===== config.mk =====
export PLATFORM = ihp-sg13g2
export DESIGN_NAME = adc_capture_writer
export DESIGN_NICKNAME = d
export VERILOG_FILES = /design/src/rtl/adc_capture_writer.sv
export SDC_FILE = /design/constraint.sdc
export NUM_CORES = 1
export LEC_CHECK = 0
export ABC_AREA = 0
export BUFFER_PORTS_ARGS = -buffer_cell sg13g2_buf_2
export CAP_MARGIN = 10
export CORE_MARGIN = 35
export CORE_UTILIZATION = 50
export CTS_CLUSTER_SIZE = 5
export DETAILED_ROUTE_END_ITERATION = 7
export PLACE_DENSITY_LB_ADDON = 0.08
export REMOVE_ABC_BUFFERS = 1
export SLEW_MARGIN = 20
export SYNTH_ARGS = -nofsm -noshare
export SYNTH_HDL_FRONTEND = slang
export SYNTH_SLANG_ARGS = --single-unit
export TNS_END_PERCENT = 5

===== constraint.sdc =====
create_clock -name clk -period 2.2 [get_ports clk]
set_clock_uncertainty 0.1 [all_clocks]
set_input_delay 0.11 -clock clk [delete_from_list [all_inputs] [get_ports clk]]
set_output_delay 0.11 -clock clk [all_outputs]
set_load 0.1 [all_outputs]

===== src/rtl/adc_capture_writer.sv =====
// ---------------------------------------------------------------------------
// adc_capture_writer
//
// Captures a burst of ADC samples after an arm/trigger handshake and writes
// them, two samples per word, into a single-port RAM through an Avalon-MM
// style write port. The low half of each word holds the earlier sample.
//
// Ports
//   clk            : single clock, all state updates on the rising edge
//   reset          : asynchronous, active-high
//   sample_data    : ADC sample, qualified by sample_valid
//   sample_valid   : one sample per high cycle
//   arm            : one-cycle request to arm a capture (latches capture_len)
//   trigger        : level; starts the capture when armed
//   abort          : cancels any arm or capture, returns to idle
//   capture_len    : number of words to capture; 0 means the full RAM
//   ram_address    : RAM word address of the current/last write
//   ram_byteenable : all bytes enabled
//   ram_chipselect : mirrors ram_write
//   ram_write      : one-cycle write strobe
//   ram_writedata  : {second sample, first sample}
//   ram_clken      : RAM clock enable, always asserted
//   busy           : high while armed or capturing
//   done           : sticky completion flag, cleared by arm or abort
//   words_written  : words written in the current capture
// ---------------------------------------------------------------------------
module adc_capture_writer #(
    parameter int ADDR_WIDTH   = 11,
    parameter int SAMPLE_WIDTH = 16
) (
    input  logic                      clk,
    input  logic                      reset,
    input  logic [SAMPLE_WIDTH-1:0]   sample_data,
    input  logic                      sample_valid,
    input  logic                      arm,
    input  logic                      trigger,
    input  logic                      abort,
    input  logic [ADDR_WIDTH:0]       capture_len,
    output logic [ADDR_WIDTH-1:0]     ram_address,
    output logic [3:0]                ram_byteenable,
    output logic                      ram_chipselect,
    output logic                      ram_write,
    output logic [2*SAMPLE_WIDTH-1:0] ram_writedata,
    output logic                      ram_clken,
    output logic                      busy,
    output logic                      done,
    output logic [ADDR_WIDTH:0]       words_written
);

    localparam int CNT_W = ADDR_WIDTH + 1;
    localparam int DATA_W = 2 * SAMPLE_WIDTH;
    // Full RAM depth expressed in the word-count width (e.g. 2048 in 12 bits).
    localparam logic [CNT_W-1:0] MAX_WORDS = {1'b1, {ADDR_WIDTH{1'b0}}};

    typedef enum logic [1:0] {
        ST_IDLE,
        ST_ARMED,
        ST_CAPTURE,
        ST_DONE
    } state_t;

    state_t                  state_q, state_d;
    logic [CNT_W-1:0]        len_q, len_d;
    logic [CNT_W-1:0]        words_q, words_d;
    logic [ADDR_WIDTH-1:0]   addr_q, addr_d;
    logic [DATA_W-1:0]       wdata_q, wdata_d;
    logic                    write_q, write_d;
    logic                    phase_q, phase_d;      // 0: expecting low half
    logic [SAMPLE_WIDTH-1:0] low_q, low_d;          // held first sample

    logic                    capturing;
    logic                    accept;
    logic [CNT_W-1:0]        len_req;

    // A length of zero, or anything beyond the RAM depth, captures the
    // whole RAM so the address can never wrap.
    always_comb begin
        len_req = capture_len;
        if (capture_len == '0 || capture_len > MAX_WORDS) begin
            len_req = MAX_WORDS;
        end
    end

    // The trigger cycle itself already counts as a capture cycle, so a
    // sample arriving together with the trigger becomes the first sample.
    // Once the final word has been scheduled (count reached the length)
    // further samples are dropped while the last write drains.
    assign capturing = (state_q == ST_CAPTURE) || (state_q == ST_ARMED && trigger);
    assign accept    = capturing && sample_valid && !abort && (words_q != len_q);

    // NOTE: every signal assigned in this block gets a default first; a path
    // that leaves one unassigned would infer a latch.
    always_comb begin
        state_d = state_q;
        len_d   = len_q;
        words_d = words_q;
        addr_d  = addr_q;
        wdata_d = wdata_q;
        write_d = 1'b0;
        phase_d = phase_q;
        low_d   = low_q;

        if (abort) begin
            // Abort wins over arm; any held half word is thrown away. A write
            // already presented on the bus this cycle is unaffected because
            // it lives in write_q.
            state_d = ST_IDLE;
            phase_d = 1'b0;
        end else begin
            unique case (state_q)
                ST_IDLE, ST_DONE: begin
                    if (arm) begin
                        state_d = ST_ARMED;
                        len_d   = len_req;
                        words_d = '0;
                        addr_d  = '0;
                        phase_d = 1'b0;
                    end
                end
                ST_ARMED: begin
                    if (trigger) begin
                        state_d = ST_CAPTURE;
                    end
                end
                ST_CAPTURE: begin
                    // The count reaches the length on the edge that issues the
                    // final strobe; leaving here one cycle later raises done
                    // the cycle after that write.
                    if (words_q == len_q) begin
                        state_d = ST_DONE;
                    end
                end
                default: begin
                    state_d = ST_IDLE;
                end
            endcase

            if (accept) begin
                if (!phase_q) begin
                    low_d   = sample_data;
                    phase_d = 1'b1;
                end else begin
                    // Word complete: the strobe goes out next cycle at the
                    // current word index, and the count steps on that edge.
                    write_d = 1'b1;
                    wdata_d = {sample_data, low_q};
                    addr_d  = words_q[ADDR_WIDTH-1:0];
                    words_d = words_q + 1'b1;
                    phase_d = 1'b0;
                end
            end
        end
    end

    // NOTE: state registers use non-blocking assignments so every flop
    // samples the pre-edge values regardless of statement order.
    always_ff @(posedge clk or posedge reset) begin
        if (reset) begin
            state_q <= ST_IDLE;
            len_q   <= MAX_WORDS;
            words_q <= '0;
            addr_q  <= '0;
            wdata_q <= '0;
            write_q <= 1'b0;
            phase_q <= 1'b0;
            low_q   <= '0;
        end else begin
            state_q <= state_d;
            len_q   <= len_d;
            words_q <= words_d;
            addr_q  <= addr_d;
            wdata_q <= wdata_d;
            write_q <= write_d;
            phase_q <= phase_d;
            low_q   <= low_d;
        end
    end

    assign ram_address    = addr_q;
    assign ram_writedata  = wdata_q;
    assign ram_write      = write_q;
    assign ram_chipselect = write_q;
    assign ram_byteenable = 4'b1111;
    assign ram_clken      = 1'b1;
    assign busy           = (state_q == ST_ARMED) || (state_q == ST_CAPTURE);
    assign done           = (state_q == ST_DONE);
    assign words_written  = words_q;

endmodule


=== Yosys cells after proc, flatten, opt, wreduce, memory -nomap -nowiden ===
Index checks and enable logic that the tools add are counted.
Widths: inputs -> output; s select.

* Output and inout port bits: 64
* Input bits: 34
* Word-level logic and storage cells: 60
* Bits in registers: 87

* Reduce and logical (&&, ||, !) cells: 18
* $lt $le $gt $ge: 1
* Muxes and demuxes: 22
* Equality and inequality tests: 8
* Add/subtract/negate cells: 1
* Bitwise logic cells: 2

{| class="wikitable"
|+ Operator list
! kind !! count
|-
| $mux 12 || 5
|-
| $mux 11 || 4
|-
| $add 12x1->12 const B || 1
|-
| $eq 12x12->1 || 1
|-
| $gt 12x12->1 const B || 1
|-
| $logic_not 12->1 || 1
|-
| $ne 12x12->1 || 1
|-
| $reduce_and 3->1 || 4
|-
| $ne 3x3->1 const B || 3
|-
| $mux 1 || 8
|-
| $mux 2 || 4
|-
| $pmux 2 s3 || 1
|-
| $reduce_bool 3->1 || 2
|-
| $eq 2x2->1 const B || 2
|-
| $logic_and 1x1->1 || 4
|-
| $logic_or 1x1->1 || 3
|-
| $eq 2x1->1 const B || 1
|-
| $logic_not 2->1 || 1
|-
| $not 1->1 || 2
|-
| $reduce_and 2->1 || 1
|-
| $reduce_or 2->1 || 1
|-
| $logic_not 1->1 || 1
|}

=== Logic depth before layout (Yosys ltp) ===
Gate-level depths: netlist (run 1).

* Depth in word-level cells: 8
* Depth in mapped cells: 8
* Gate-level depth less buffers: 5

=== Worst setup path before layout (run 1) ===
OpenSTA, ideal clock, no wires.

* Path kind: register -> register
* From: reg state_q[0]
* To: reg addr_q[4] (netlist: ram_address[4])
* Library setup time: 121 ps
* Path buffers: 2
* Path slack: 324 ps
* Data arrival time: 1,655 ps
* Data required time: 1,979 ps
* Clock period less this slack: 1,876 ps
* Stages on the path, launching flop included: 8
* Path through: dfrbpq_1 > xor2_1 > or2_1 > or2_1 > buf_2 > buf_1 > and2_1 > mux2_1

* Cells in the longest elaborated chain, start to end: 7
* Elaborated cells on any way between the ends: 13
* Classes of those cells: eq/ne (3); mux (3); reduce/logical (7)

{| class="wikitable"
|+ Ends and longest elaborated chain
! item !! RTL line !! text
|-
| start, declared || 62 || <nowiki>state_t state_q, state_d;</nowiki>
|-
| start signal, assigned || 168 || <nowiki>state_q <= state_d;</nowiki>
|-
| $eq 2x1->1 || 88 || <nowiki>assign capturing = (state_q == ST_CAPTURE) || (state_q == ST_ARMED && trigger);</nowiki>
|-
| $logic_and 1x1->1 || 88 ||
|-
| $logic_or 1x1->1 || 88 ||
|-
| $logic_and 1x1->1 (3 in a row) || 89 || <nowiki>assign accept = capturing && sample_valid && !abort && (words_q != len_q);</nowiki>
|-
| $mux 11 (*) || 138 || <nowiki>if (accept) begin</nowiki>
|-
| end signal, assigned || 171 || <nowiki>addr_q <= addr_d;</nowiki>
|-
| end, declared || 65 || <nowiki>logic [ADDR_WIDTH-1:0] addr_q, addr_d;</nowiki>
|}

Mark *: on every way between the ends. The rest lies on a longest branch, timed or not.
A chain may end at the register's enable or synchronous reset.

=== Worst setup path in the final report (run 1) ===
* From: reg words_q[8] (netlist: words_written[8])
* To: reg state_q[0]

* Cells in the longest elaborated chain, start to end: 3

{| class="wikitable"
|+ Ends and longest elaborated chain
! item !! RTL line !! text
|-
| start, declared || 64 || <nowiki>logic [CNT_W-1:0] words_q, words_d;</nowiki>
|-
| start signal, assigned || 170 || <nowiki>words_q <= words_d;</nowiki>
|-
| $eq 12x12->1 || 129 || <nowiki>if (words_q == len_q) begin</nowiki>
|-
| $ne 3x3->1 (no source line) || n/a ||
|-
| $reduce_and 3->1 (no source line) || n/a ||
|}

Every way passes these cells.

==> results of run 1 <==
## critical path, stage by stage (launching register included)
cell           delay (ns)
dfrbpq_1             0.25
xor2_1               0.14
nor4_1               0.20
nand3_1              0.15
buf_1                0.17
buf_1                0.17
a221oi_1             0.18
dlygate4sd3_1        0.41
## metal layers
layer / GRT usage [%] / up-vias
Metal5: 0 / -
Metal1: - / 1515
Metal2: 13.6 / 1260
Metal4: 0 / 0
Metal3: 8.60 / 25
## final cells by class
cell class	count	area [sq um]	area share [%]
clock inverter	9	49.0	0.541
sequential	87	4260	47.1
multi-input combinational	200	2550	28.2
clock buffer	17	392	4.33
inverter	16	87.1	0.962
timing repair buffer	163	1680	18.5
tie	5	36.3	0.401
## how the worst max path moves through the flow
stage                                      start                    endpoint  slack [ns]  cells after the start
global placement          state_q[0]$_DFFE_PP0P_        low_q[8]$_DFFE_PP0P_        0.37                      6
floorplan           words_written[8]$_DFFE_PP0N_  ram_address[0]$_DFFE_PP0N_       -0.80                      5
CTS                       state_q[0]$_DFFE_PP0P_        low_q[2]$_DFFE_PP0P_        0.32                      6
detailed placement        state_q[0]$_DFFE_PP0P_        low_q[2]$_DFFE_PP0P_        0.36                      6
global route        words_written[8]$_DFFE_PP0N_      state_q[0]$_DFFE_PP0P_        0.18                      7
finish              words_written[8]$_DFFE_PP0N_      state_q[0]$_DFFE_PP0P_        0.32                      7
## logic make-up after synthesis
logic type | synth area share (%)
mux | 17.4
simple gates | 12.2
compound gates | 3.00
flops | 59.2
xor+xnor | 2.82
buf+inv | 5.29
other cells | 0.101
## through the flow
stage,cells,instance area (sq um)
after floorplan,308,6940
after global placement,435,8030
after detailed placement,435,8030
after CTS,497,9060
after global routing,497,9060
final,497,9060
## report_power, final
group | internal (mW) | switching, mW | total, mW
logic | 0.265 | 0.494 | 0.759
clock network | 0.560 | 0.400 | 0.961
registers | 2.51 | 0.0925 | 2.60
## placed cells by master (no fill, tap or decap)
cell type      Yosys  layout
nor4_2             1       1
nand3b_1           2       2
nand2_1           14      14
a21oi_1            2       2
buf_2              3      93
xnor2_1            1       1
tiehi              1       5
or2_1              2       2
nand3_1            9       9
a221oi_1           1       1
buf_8              7      16
nor2b_1            5       5
dfrbpq_1          87      87
a22oi_1            2       2
buf_4              1       1
and3_1             2       2
and2_1            25      25
o21ai_1           15      15
buf_1             12      34
xor2_1            13      13
inv_1             16      25
mux2_1            69      69
nand4_1            8       8
nor2_1             5       5
nand2b_1          14      14
nor3_1             2       2
dlygate4sd3_1      0      36
a21o_1             2       2
nor4_1             6       6
## state kept, by name (all words and copies together) (netlist names)
name / flops
ram_writedata: 32
words_written: 12
phase_q: 1
low_q: 16
ram_address: 11
state_q: 2
ram_chipselect: 1
len_q: 12
## timing repair
action                                 in CTS  in global routing
endpoints found under the hold margin      47                  0
hold buffers                               36                  0
setup buffers                               0                  0
==> flow_metrics.env, run 1 <==
export IMPL_clk_pin_slew_ns=0.04
export IMPL_start_util_pct=51.4
export IMPL_clockBufferDepth=2
export IMPL_fin_total_pwr_mw=4.32
export IMPL_synth_area_leaders="dfrbpq_1 59%, mux2_1 17%, and2_1 3.1%"
export IMPL_setup_viol=0
export IMPL_fmax_mhz=531
export IMPL_r2r_end="state_q[0]$_DFFE_PP0P_"
export IMPL_num_io_pins=98
export IMPL_r2r_cells=7
export IMPL_outcome="finished, violations left"
export IMPL_metal4_length_um=68
export IMPL_yosysWarnings=1
export IMPL_ys_seq_elements=87
export IMPL_antennaDiodeCount=0
export IMPL_num_tap_cells=0
export IMPL_critPathKind="reg -> reg"
export IMPL_via_count=2800
export IMPL_htree_num_levels=4
export IMPL_viasPerCell=5.63
export IMPL_coreArea_sq_um=14000
export IMPL_clkLatencyLatePin_ns=0.33
export IMPL_synth_common_cells="87 x dfrbpq_1, 69 x mux2_1, 25 x and2_1"
export IMPL_syn_area_per_cell_sq_um=22.0
export IMPL_grt_max_degree=17
export IMPL_wl_metal3_um=6400
export IMPL_whs_path_depth=4
export IMPL_hold_start="sample_valid"
export IMPL_netlist_area_sq_um=7200
export IMPL_grt_pass1_vias=3035
export IMPL_grt_usage_pct=5.42
export IMPL_path_max_fanout=8
export IMPL_tns_ns=0
export IMPL_dr_first_iter_drc_count=88
export IMPL_p_leak_nw=381
export IMPL_grt_setup_unrepaired="no"
export IMPL_drv_fanout=1
export IMPL_syn_inst=327
export IMPL_clockRootBuffer="buf_4"
export IMPL_die_area_sq_um=36100
export IMPL_arrival_ns=2.00
export IMPL_dp_hpwl_um=11500
export IMPL_maxSlewHeadroom_pct=80.8
export IMPL_fin_ws_ns=0.318
export IMPL_die_h_um=190
export IMPL_whs_endpoint="phase_q$_DFFE_PP0P_"
export IMPL_critPathLaunchType="flip-flop"
export IMPL_drive_gt1_share_pct=22.3
export IMPL_worstMarginPinSlew_ns=0.482
export IMPL_final_max_slew_viol_count=0
export IMPL_period_share_pct=85.5
export IMPL_cap_violations=0
export IMPL_wire_per_inst_um=29.6
export IMPL_max_vdd_ir_drop_uv=6140
export IMPL_cp_required_ns=2.32
export IMPL_post_synth_top_count_cell="dfrbpq_1"
export IMPL_hold_viol_final=0
export IMPL_drtAntennaViolNets=0
export IMPL_numCtsBuffers=17
export IMPL_worst_setup_path_end_kind="flip-flop"
export IMPL_die_width_um=190
export IMPL_r2r_start="words_written[8]$_DFFE_PP0N_"
export IMPL_antenna_found_initial=0
export IMPL_clock_sink_count=87
export IMPL_firstDrtPassIters=4
export IMPL_overflow=0
export IMPL_ys_seq_area_share_pct=59.2
export IMPL_nets=524
export IMPL_drc=0
export IMPL_violations="max-fanout violations"
export IMPL_synth_cell_types=28
export IMPL_row_count=31
export IMPL_fin_util_pct=64.7
export IMPL_worst_hold_path_type="in -> reg"
export IMPL_p_per_area_nw_per_um2=477
export IMPL_ys_flop_type="dfrbpq_1"
export IMPL_area_growth_pct=25.7
export IMPL_period_needed_ns=1.88
export IMPL_regToRegSetupSlack_ns=0.32
export IMPL_cts_resized_gates=0
export IMPL_port_buffers=92
export IMPL_routed_wl_um=14700
export IMPL_dr_max_layer_used="Metal4"
export IMPL_synth_top_cell_by_area="dfrbpq_1"
export IMPL_holdWs_ns=0.0407
export IMPL_cts_tree="done"
export IMPL_pre_cts_ws_ns=0.358
export IMPL_wl_metal2_um=8260
export IMPL_synth_top_area_share_pct=59.2
export IMPL_gp_congestion=0.541
export IMPL_grt_pass1_wl_um=21900
export IMPL_nFillCells=653
Power figures use the tool's default switching activity.
==> run 2, diff against run 1 <==
- CELL_PAD_IN_SITES_DETAIL_PLACEMENT: unset -> 0
- CELL_PAD_IN_SITES_GLOBAL_PLACEMENT: unset -> 1
- CORE_ASPECT_RATIO: unset -> 0.8
- CORE_UTILIZATION: 50 -> 45
==> flow_metrics.env, run 2 (synthesized netlist as in run 1, its figures left out) <==
export IMPL_final_common_cell="buf_2"
export IMPL_grt_pass1_vias=3166
export IMPL_cap_violations=0
export IMPL_final_max_slew_viol_count=0
export IMPL_grt_usage_pct=5.29
export IMPL_dr_first_iter_drc_count=108
export IMPL_dp_hpwl_um=11800
export IMPL_wire_per_inst_um=30.8
export IMPL_dp_cells=436
export IMPL_num_tap_cells=0
export IMPL_whs_path_depth=4
export IMPL_worst_hold_path_type="in -> reg"
export IMPL_fin_util_pct=60.5
export IMPL_nets=521
export IMPL_design_area_sq_um=9360
export IMPL_critPathMaxStageDelay_ns=0.35
export IMPL_final_cells=494
export IMPL_via_count=2796
export IMPL_gp_congestion=0.521
export IMPL_clockRootBuffer="buf_8"
export IMPL_cp_required_ns=2.28
export IMPL_slowest_stage="nand3_1"
export IMPL_area_growth_pct=30.0
export IMPL_fmax_mhz=576
export IMPL_drtAntennaViolNets=0
export IMPL_numCtsBuffers=17
export IMPL_critPathLaunchType="flip-flop"
export IMPL_maxSlewHeadroom_pct=85.1
export IMPL_setup_viol=0
export IMPL_max_vdd_ir_drop_uv=7820
export IMPL_clockBufferDepth=2
export IMPL_die_h_um=183
export IMPL_r2r_cells=7
export IMPL_drv_fanout=1
export IMPL_outcome="finished, violations left"
export IMPL_grt_pass1_wl_um=22800
export IMPL_p_per_area_nw_per_um2=528
export IMPL_routed_wl_um=15200
export IMPL_arrival_ns=1.82
export IMPL_drive_gt1_share_pct=23.3
export IMPL_antennaDiodeCount=0
export IMPL_start_util_pct=46.6
export IMPL_die_area_sq_um=38700
export IMPL_placed_area_sq_um=8040
export IMPL_drc=0
export IMPL_path_max_fanout=8
export IMPL_antenna_found_initial=0
export IMPL_clkLatencyLatePin_ns=0.30
export IMPL_cts_tree="done"
export IMPL_num_io_pins=98
export IMPL_hold_viol_final=0
export IMPL_grt_setup_unrepaired="no"
export IMPL_overflow=0
export IMPL_violations="max-fanout violations"
export IMPL_firstDrtPassIters=5
export IMPL_largest_register_ffs=32
export IMPL_crit_chain="nor2b_1 > nand2b_1 > and2_1 > nand3_1 > buf_2 > buf_1 > mux2_1"
export IMPL_viasPerCell=5.66
export IMPL_fin_total_pwr_mw=4.95
export IMPL_coreArea_sq_um=15500
export IMPL_row_count=29
export IMPL_clk_pin_slew_ns=0.03
export IMPL_die_width_um=211
export IMPL_cts_setup_buffers=0
export IMPL_p_leak_nw=458
export IMPL_port_buffers=92
export IMPL_period_needed_ns=1.74
export IMPL_period_share_pct=79.0
export IMPL_final_cell_mix="97 x buf_2, 87 x dfrbpq_1, 69 x mux2_1"
export IMPL_grt_max_degree=17
export IMPL_clock_sink_count=87
export IMPL_critPathKind="reg -> reg"
export IMPL_htree_num_levels=4
export IMPL_worstMarginPinSlew_ns=0.374
export IMPL_worst_setup_path_end_kind="flip-flop"
[run 2: final cells by class]
type / count / area [sq um]
fillers: 776 / 6110
clock buffers: 17 / 749
repair buffers: 160 / 1630
inverters: 16 / 87.1
flip-flops and latches: 87 / 4260
clock inverters: 9 / 49.0
multi-input cells: 200 / 2550
tie cells: 5 / 36.3
[run 2: metal layers]
metal	wire, um	vias to the layer above	share of wire, %	GRT usage [%]
Metal5	0	-	0	0
Metal4	284	0	1.9	0
Metal3	7290	36	48	9.30
Metal1	-	1502	-	-
Metal2	7650	1258	50	12.1
[run 2: final timing paths]
check	start	to	slack (ns)
setup / recovery	state_q[1]$_DFFE_PP0P_	ram_address[1]$_DFFE_PP0N_	0.46
hold / removal	capture_len[11]	len_q[5]$_DFFE_PP0P_	0.04
setup reg to reg	state_q[1]$_DFFE_PP0P_	ram_address[1]$_DFFE_PP0N_	0.46
hold reg to reg	len_q[10]$_DFFE_PP0P_	len_q[10]$_DFFE_PP0P_	0.19
max in group asynchronous	reset	ram_writedata[11]$_DFFE_PP0P_	1.33
min in group asynchronous	reset	words_written[1]$_DFFE_PP0N_	0.09
[run 2: worst max-delay path: cells and delay by family, from the launching register on]
family / cells / cell delay [ns]
buffers and inverters: 2 / 0.36
DFF: 1 / 0.22
muxes: 1 / 0.16
and+or+nand+nor: 4 / 0.80
[run 2: where the power goes]
group	internal, mW	switching (mW)
sequential	2.51	0.0945
combinational	0.255	0.493
clock	1.10	0.493
[run 2: through the flow]
| step | setup slack [ns] | hold WS, ns | setup TNS [ns] |
|---|---|---|---|
| 2_1_floorplan | -0.797 | 0.0627 | -35.67 |
| 3_3_place_gp | 0.459 | 0.182 | 0 |
| 3_5_place_dp | 0.436 | 0.184 | 0 |
| 4_1_cts | 0.412 | 0.0318 | 0 |
| 5_1_grt | 0.274 | 0.0252 | 0 |
| 6_report | 0.462 | 0.0411 | 0 |
[run 2: repair_timing]
item	in CTS	in global routing
resized for setup	0	0
endpoints found under the setup margin	0	0
hold endpoints to repair	47	0
hold buffers	32	0
==> run 3, diff against run 2 <==
- CORE_UTILIZATION: 45 -> 40
- clock period: 2.2 -> 1.5 ns (I/O delays scaled with it)
==> flow_metrics.env, run 3 (synthesized netlist as in run 1, its figures left out) <==
export IMPL_firstDrtPassIters=4
export IMPL_routed_wl_um=15700
export IMPL_overflow=0
export IMPL_clockBufferDepth=2
export IMPL_die_width_um=220
export IMPL_row_count=31
export IMPL_nFillCells=928
export IMPL_largest_register_ffs=32
export IMPL_cts_tree="done"
export IMPL_fin_util_pct=55.7
export IMPL_grt_pass1_wl_um=23500
export IMPL_critPathMaxStageDelay_ns=0.22
export IMPL_path_max_fanout=7
export IMPL_drc=0
export IMPL_critPathBufInv=2
export IMPL_grt_usage_pct=5.03
export IMPL_grt_pass1_vias=3289
export IMPL_outcome="finished, violations left"
export IMPL_worst_setup_path_end_kind="flip-flop"
export IMPL_worst_hold_path_type="in -> async"
export IMPL_die_h_um=190
export IMPL_critPathKind="reg -> reg"
export IMPL_grt_setup_unrepaired="yes"
export IMPL_r2r_start="state_q[1]$_DFFE_PP0P_"
export IMPL_max_vdd_ir_drop_uv=9630
export IMPL_start_util_pct=41.0
export IMPL_worstMarginPinSlew_ns=0.231
export IMPL_antennaDiodeCount=0
export IMPL_arrival_ns=1.48
export IMPL_final_common_cell="buf_2"
export IMPL_clk_pin_slew_ns=0.03
export IMPL_drtAntennaViolNets=0
export IMPL_drv_fanout=1
export IMPL_num_io_pins=98
export IMPL_cap_violations=0
export IMPL_clock_sink_count=87
export IMPL_tns_ns=0
export IMPL_period_share_pct=93.5
export IMPL_critPathLaunchType="flip-flop"
export IMPL_final_max_slew_viol_count=0
export IMPL_htree_num_levels=4
export IMPL_setup_viol=0
export IMPL_fmax_mhz=713
export IMPL_gp_congestion=0.513
export IMPL_via_count=2848
export IMPL_area_growth_pct=35.8
export IMPL_fin_ws_ns=0.0981
export IMPL_r2r_cells=7
export IMPL_clockRootBuffer="buf_8"
export IMPL_dp_hpwl_um=12400
export IMPL_cpLargestDelayFamily="simple AND/OR/NAND/NOR gates"
export IMPL_antenna_found_initial=0
export IMPL_coreArea_sq_um=17500
export IMPL_hold_viol_final=0
export IMPL_viasPerCell=5.51
export IMPL_violations="max-fanout violations"
export IMPL_numCtsBuffers=17
export IMPL_p_per_area_nw_per_um2=750
export IMPL_num_tap_cells=0
export IMPL_cp_depth=7
export IMPL_cp_required_ns=1.58
export IMPL_clkLatencyLatePin_ns=0.29
export IMPL_drive_gt1_share_pct=26.7
export IMPL_maxSlewHeadroom_pct=90.8
export IMPL_slowest_stage="dfrbpq_1"
export IMPL_wire_per_inst_um=30.4
export IMPL_crit_chain="nor2b_1 > nand2b_1 > and2_1 > buf_2 > buf_1 > nand4_1 > mux2_1"
export IMPL_regToRegSetupSlack_ns=0.1
export IMPL_pre_cts_ws_ns=-0.0185
export IMPL_final_cell_mix="104 x buf_2, 87 x dfrbpq_1, 69 x mux2_1"
export IMPL_nets=544
export IMPL_period_needed_ns=1.40
export IMPL_p_leak_nw=566
export IMPL_r2r_end="words_written[3]$_DFFE_PP0N_"
export IMPL_dr_first_iter_drc_count=67
export IMPL_die_area_sq_um=41800
export IMPL_port_buffers=92
export IMPL_grt_max_degree=17
[run 3: changes by cell type in the layout (fill, tap and decap cells not counted)]
cell           delta
buf_4             +3
dlygate4sd3_1     +2
nor4_2            +3
buf_8            +10
buf_1             +1
buf_2             +7
nor4_1            -3
[run 3: final cells by class]
cell class / count / area (sq um) / area share (%)
sequential: 87 / 4260 / 43.6
multi-input combinational: 200 / 2580 / 26.4
timing repair buffer: 183 / 2010 / 20.6
clock buffer: 17 / 749 / 7.66
inverter: 16 / 87.1 / 0.891
clock inverter: 9 / 49.0 / 0.501
tie: 5 / 36.3 / 0.371
[run 3: repair_timing]
| item | in CTS | in global routing |
|---|---|---|
| endpoints found under the setup margin | 38 | 58 |
| setup buffers | 0 | 1 |
| pin swaps | 0 | 3 |
| gates resized for setup | 2 | 9 |
| endpoints found under the hold margin | 45 | 0 |
| hold buffers | 34 | 0 |
[run 3: worst max-delay path by stage]
stage / startpoint / end
final: state_q[1]$_DFFE_PP0P_ / words_written[3]$_DFFE_PP0N_
after global routing: len_q[3]$_DFFE_PP0P_ / ram_writedata[9]$_DFFE_PP0P_
after detailed placement: len_q[7]$_DFFE_PP0P_ / words_written[1]$_DFFE_PP0N_
after floorplan: words_written[8]$_DFFE_PP0N_ / ram_address[0]$_DFFE_PP0N_
after CTS: words_written[6]$_DFFE_PP0N_ / low_q[3]$_DFFE_PP0P_
after global placement: words_written[0]$_DFFE_PP0N_ / words_written[1]$_DFFE_PP0N_
[run 3: worst register-to-register path, stage delays in order (launching register included)]
cell,delay [ns]
dfrbpq_1,0.22
nor2b_1,0.14
nand2b_1,0.11
and2_1,0.14
buf_2,0.13
buf_1,0.13
nand4_1,0.15
mux2_1,0.17
[run 3: per-layer routing]
metal   vias to the layer above  routed length, um  global-route usage [%]  share of wire, %
Metal3                       10               7620                    8.85                48
Metal1                     1541                  -                       -                 -
Metal4                        0                 25                       0              0.16
Metal2                     1297               8090                    11.5                51
Metal5                        -                  0                       0                 0
[run 3: power by group]
part           switching [mW]  internal [mW]  total [mW]
logic                   0.747          0.409        1.16
registers               0.134           3.69        3.82
clock network           0.741           1.61        2.35
[run 3: per-stage QoR]
| stage | power, mW | hold WS, ns | cell area, sq um | std cells |
|---|---|---|---|---|
| 2_1_floorplan | 4.64 | 0.0277 | 6940 | 308 |
| 3_3_place_gp | 4.93 | 0.161 | 8340 | 456 |
| 3_5_place_dp | 4.94 | 0.164 | 8340 | 456 |
| 4_1_cts | 7.37 | 0.00361 | 9700 | 516 |
| 5_1_grt | 7.56 | 0.0209 | 9780 | 517 |
| 6_report | 7.33 | 0.00633 | 9780 | 517 |
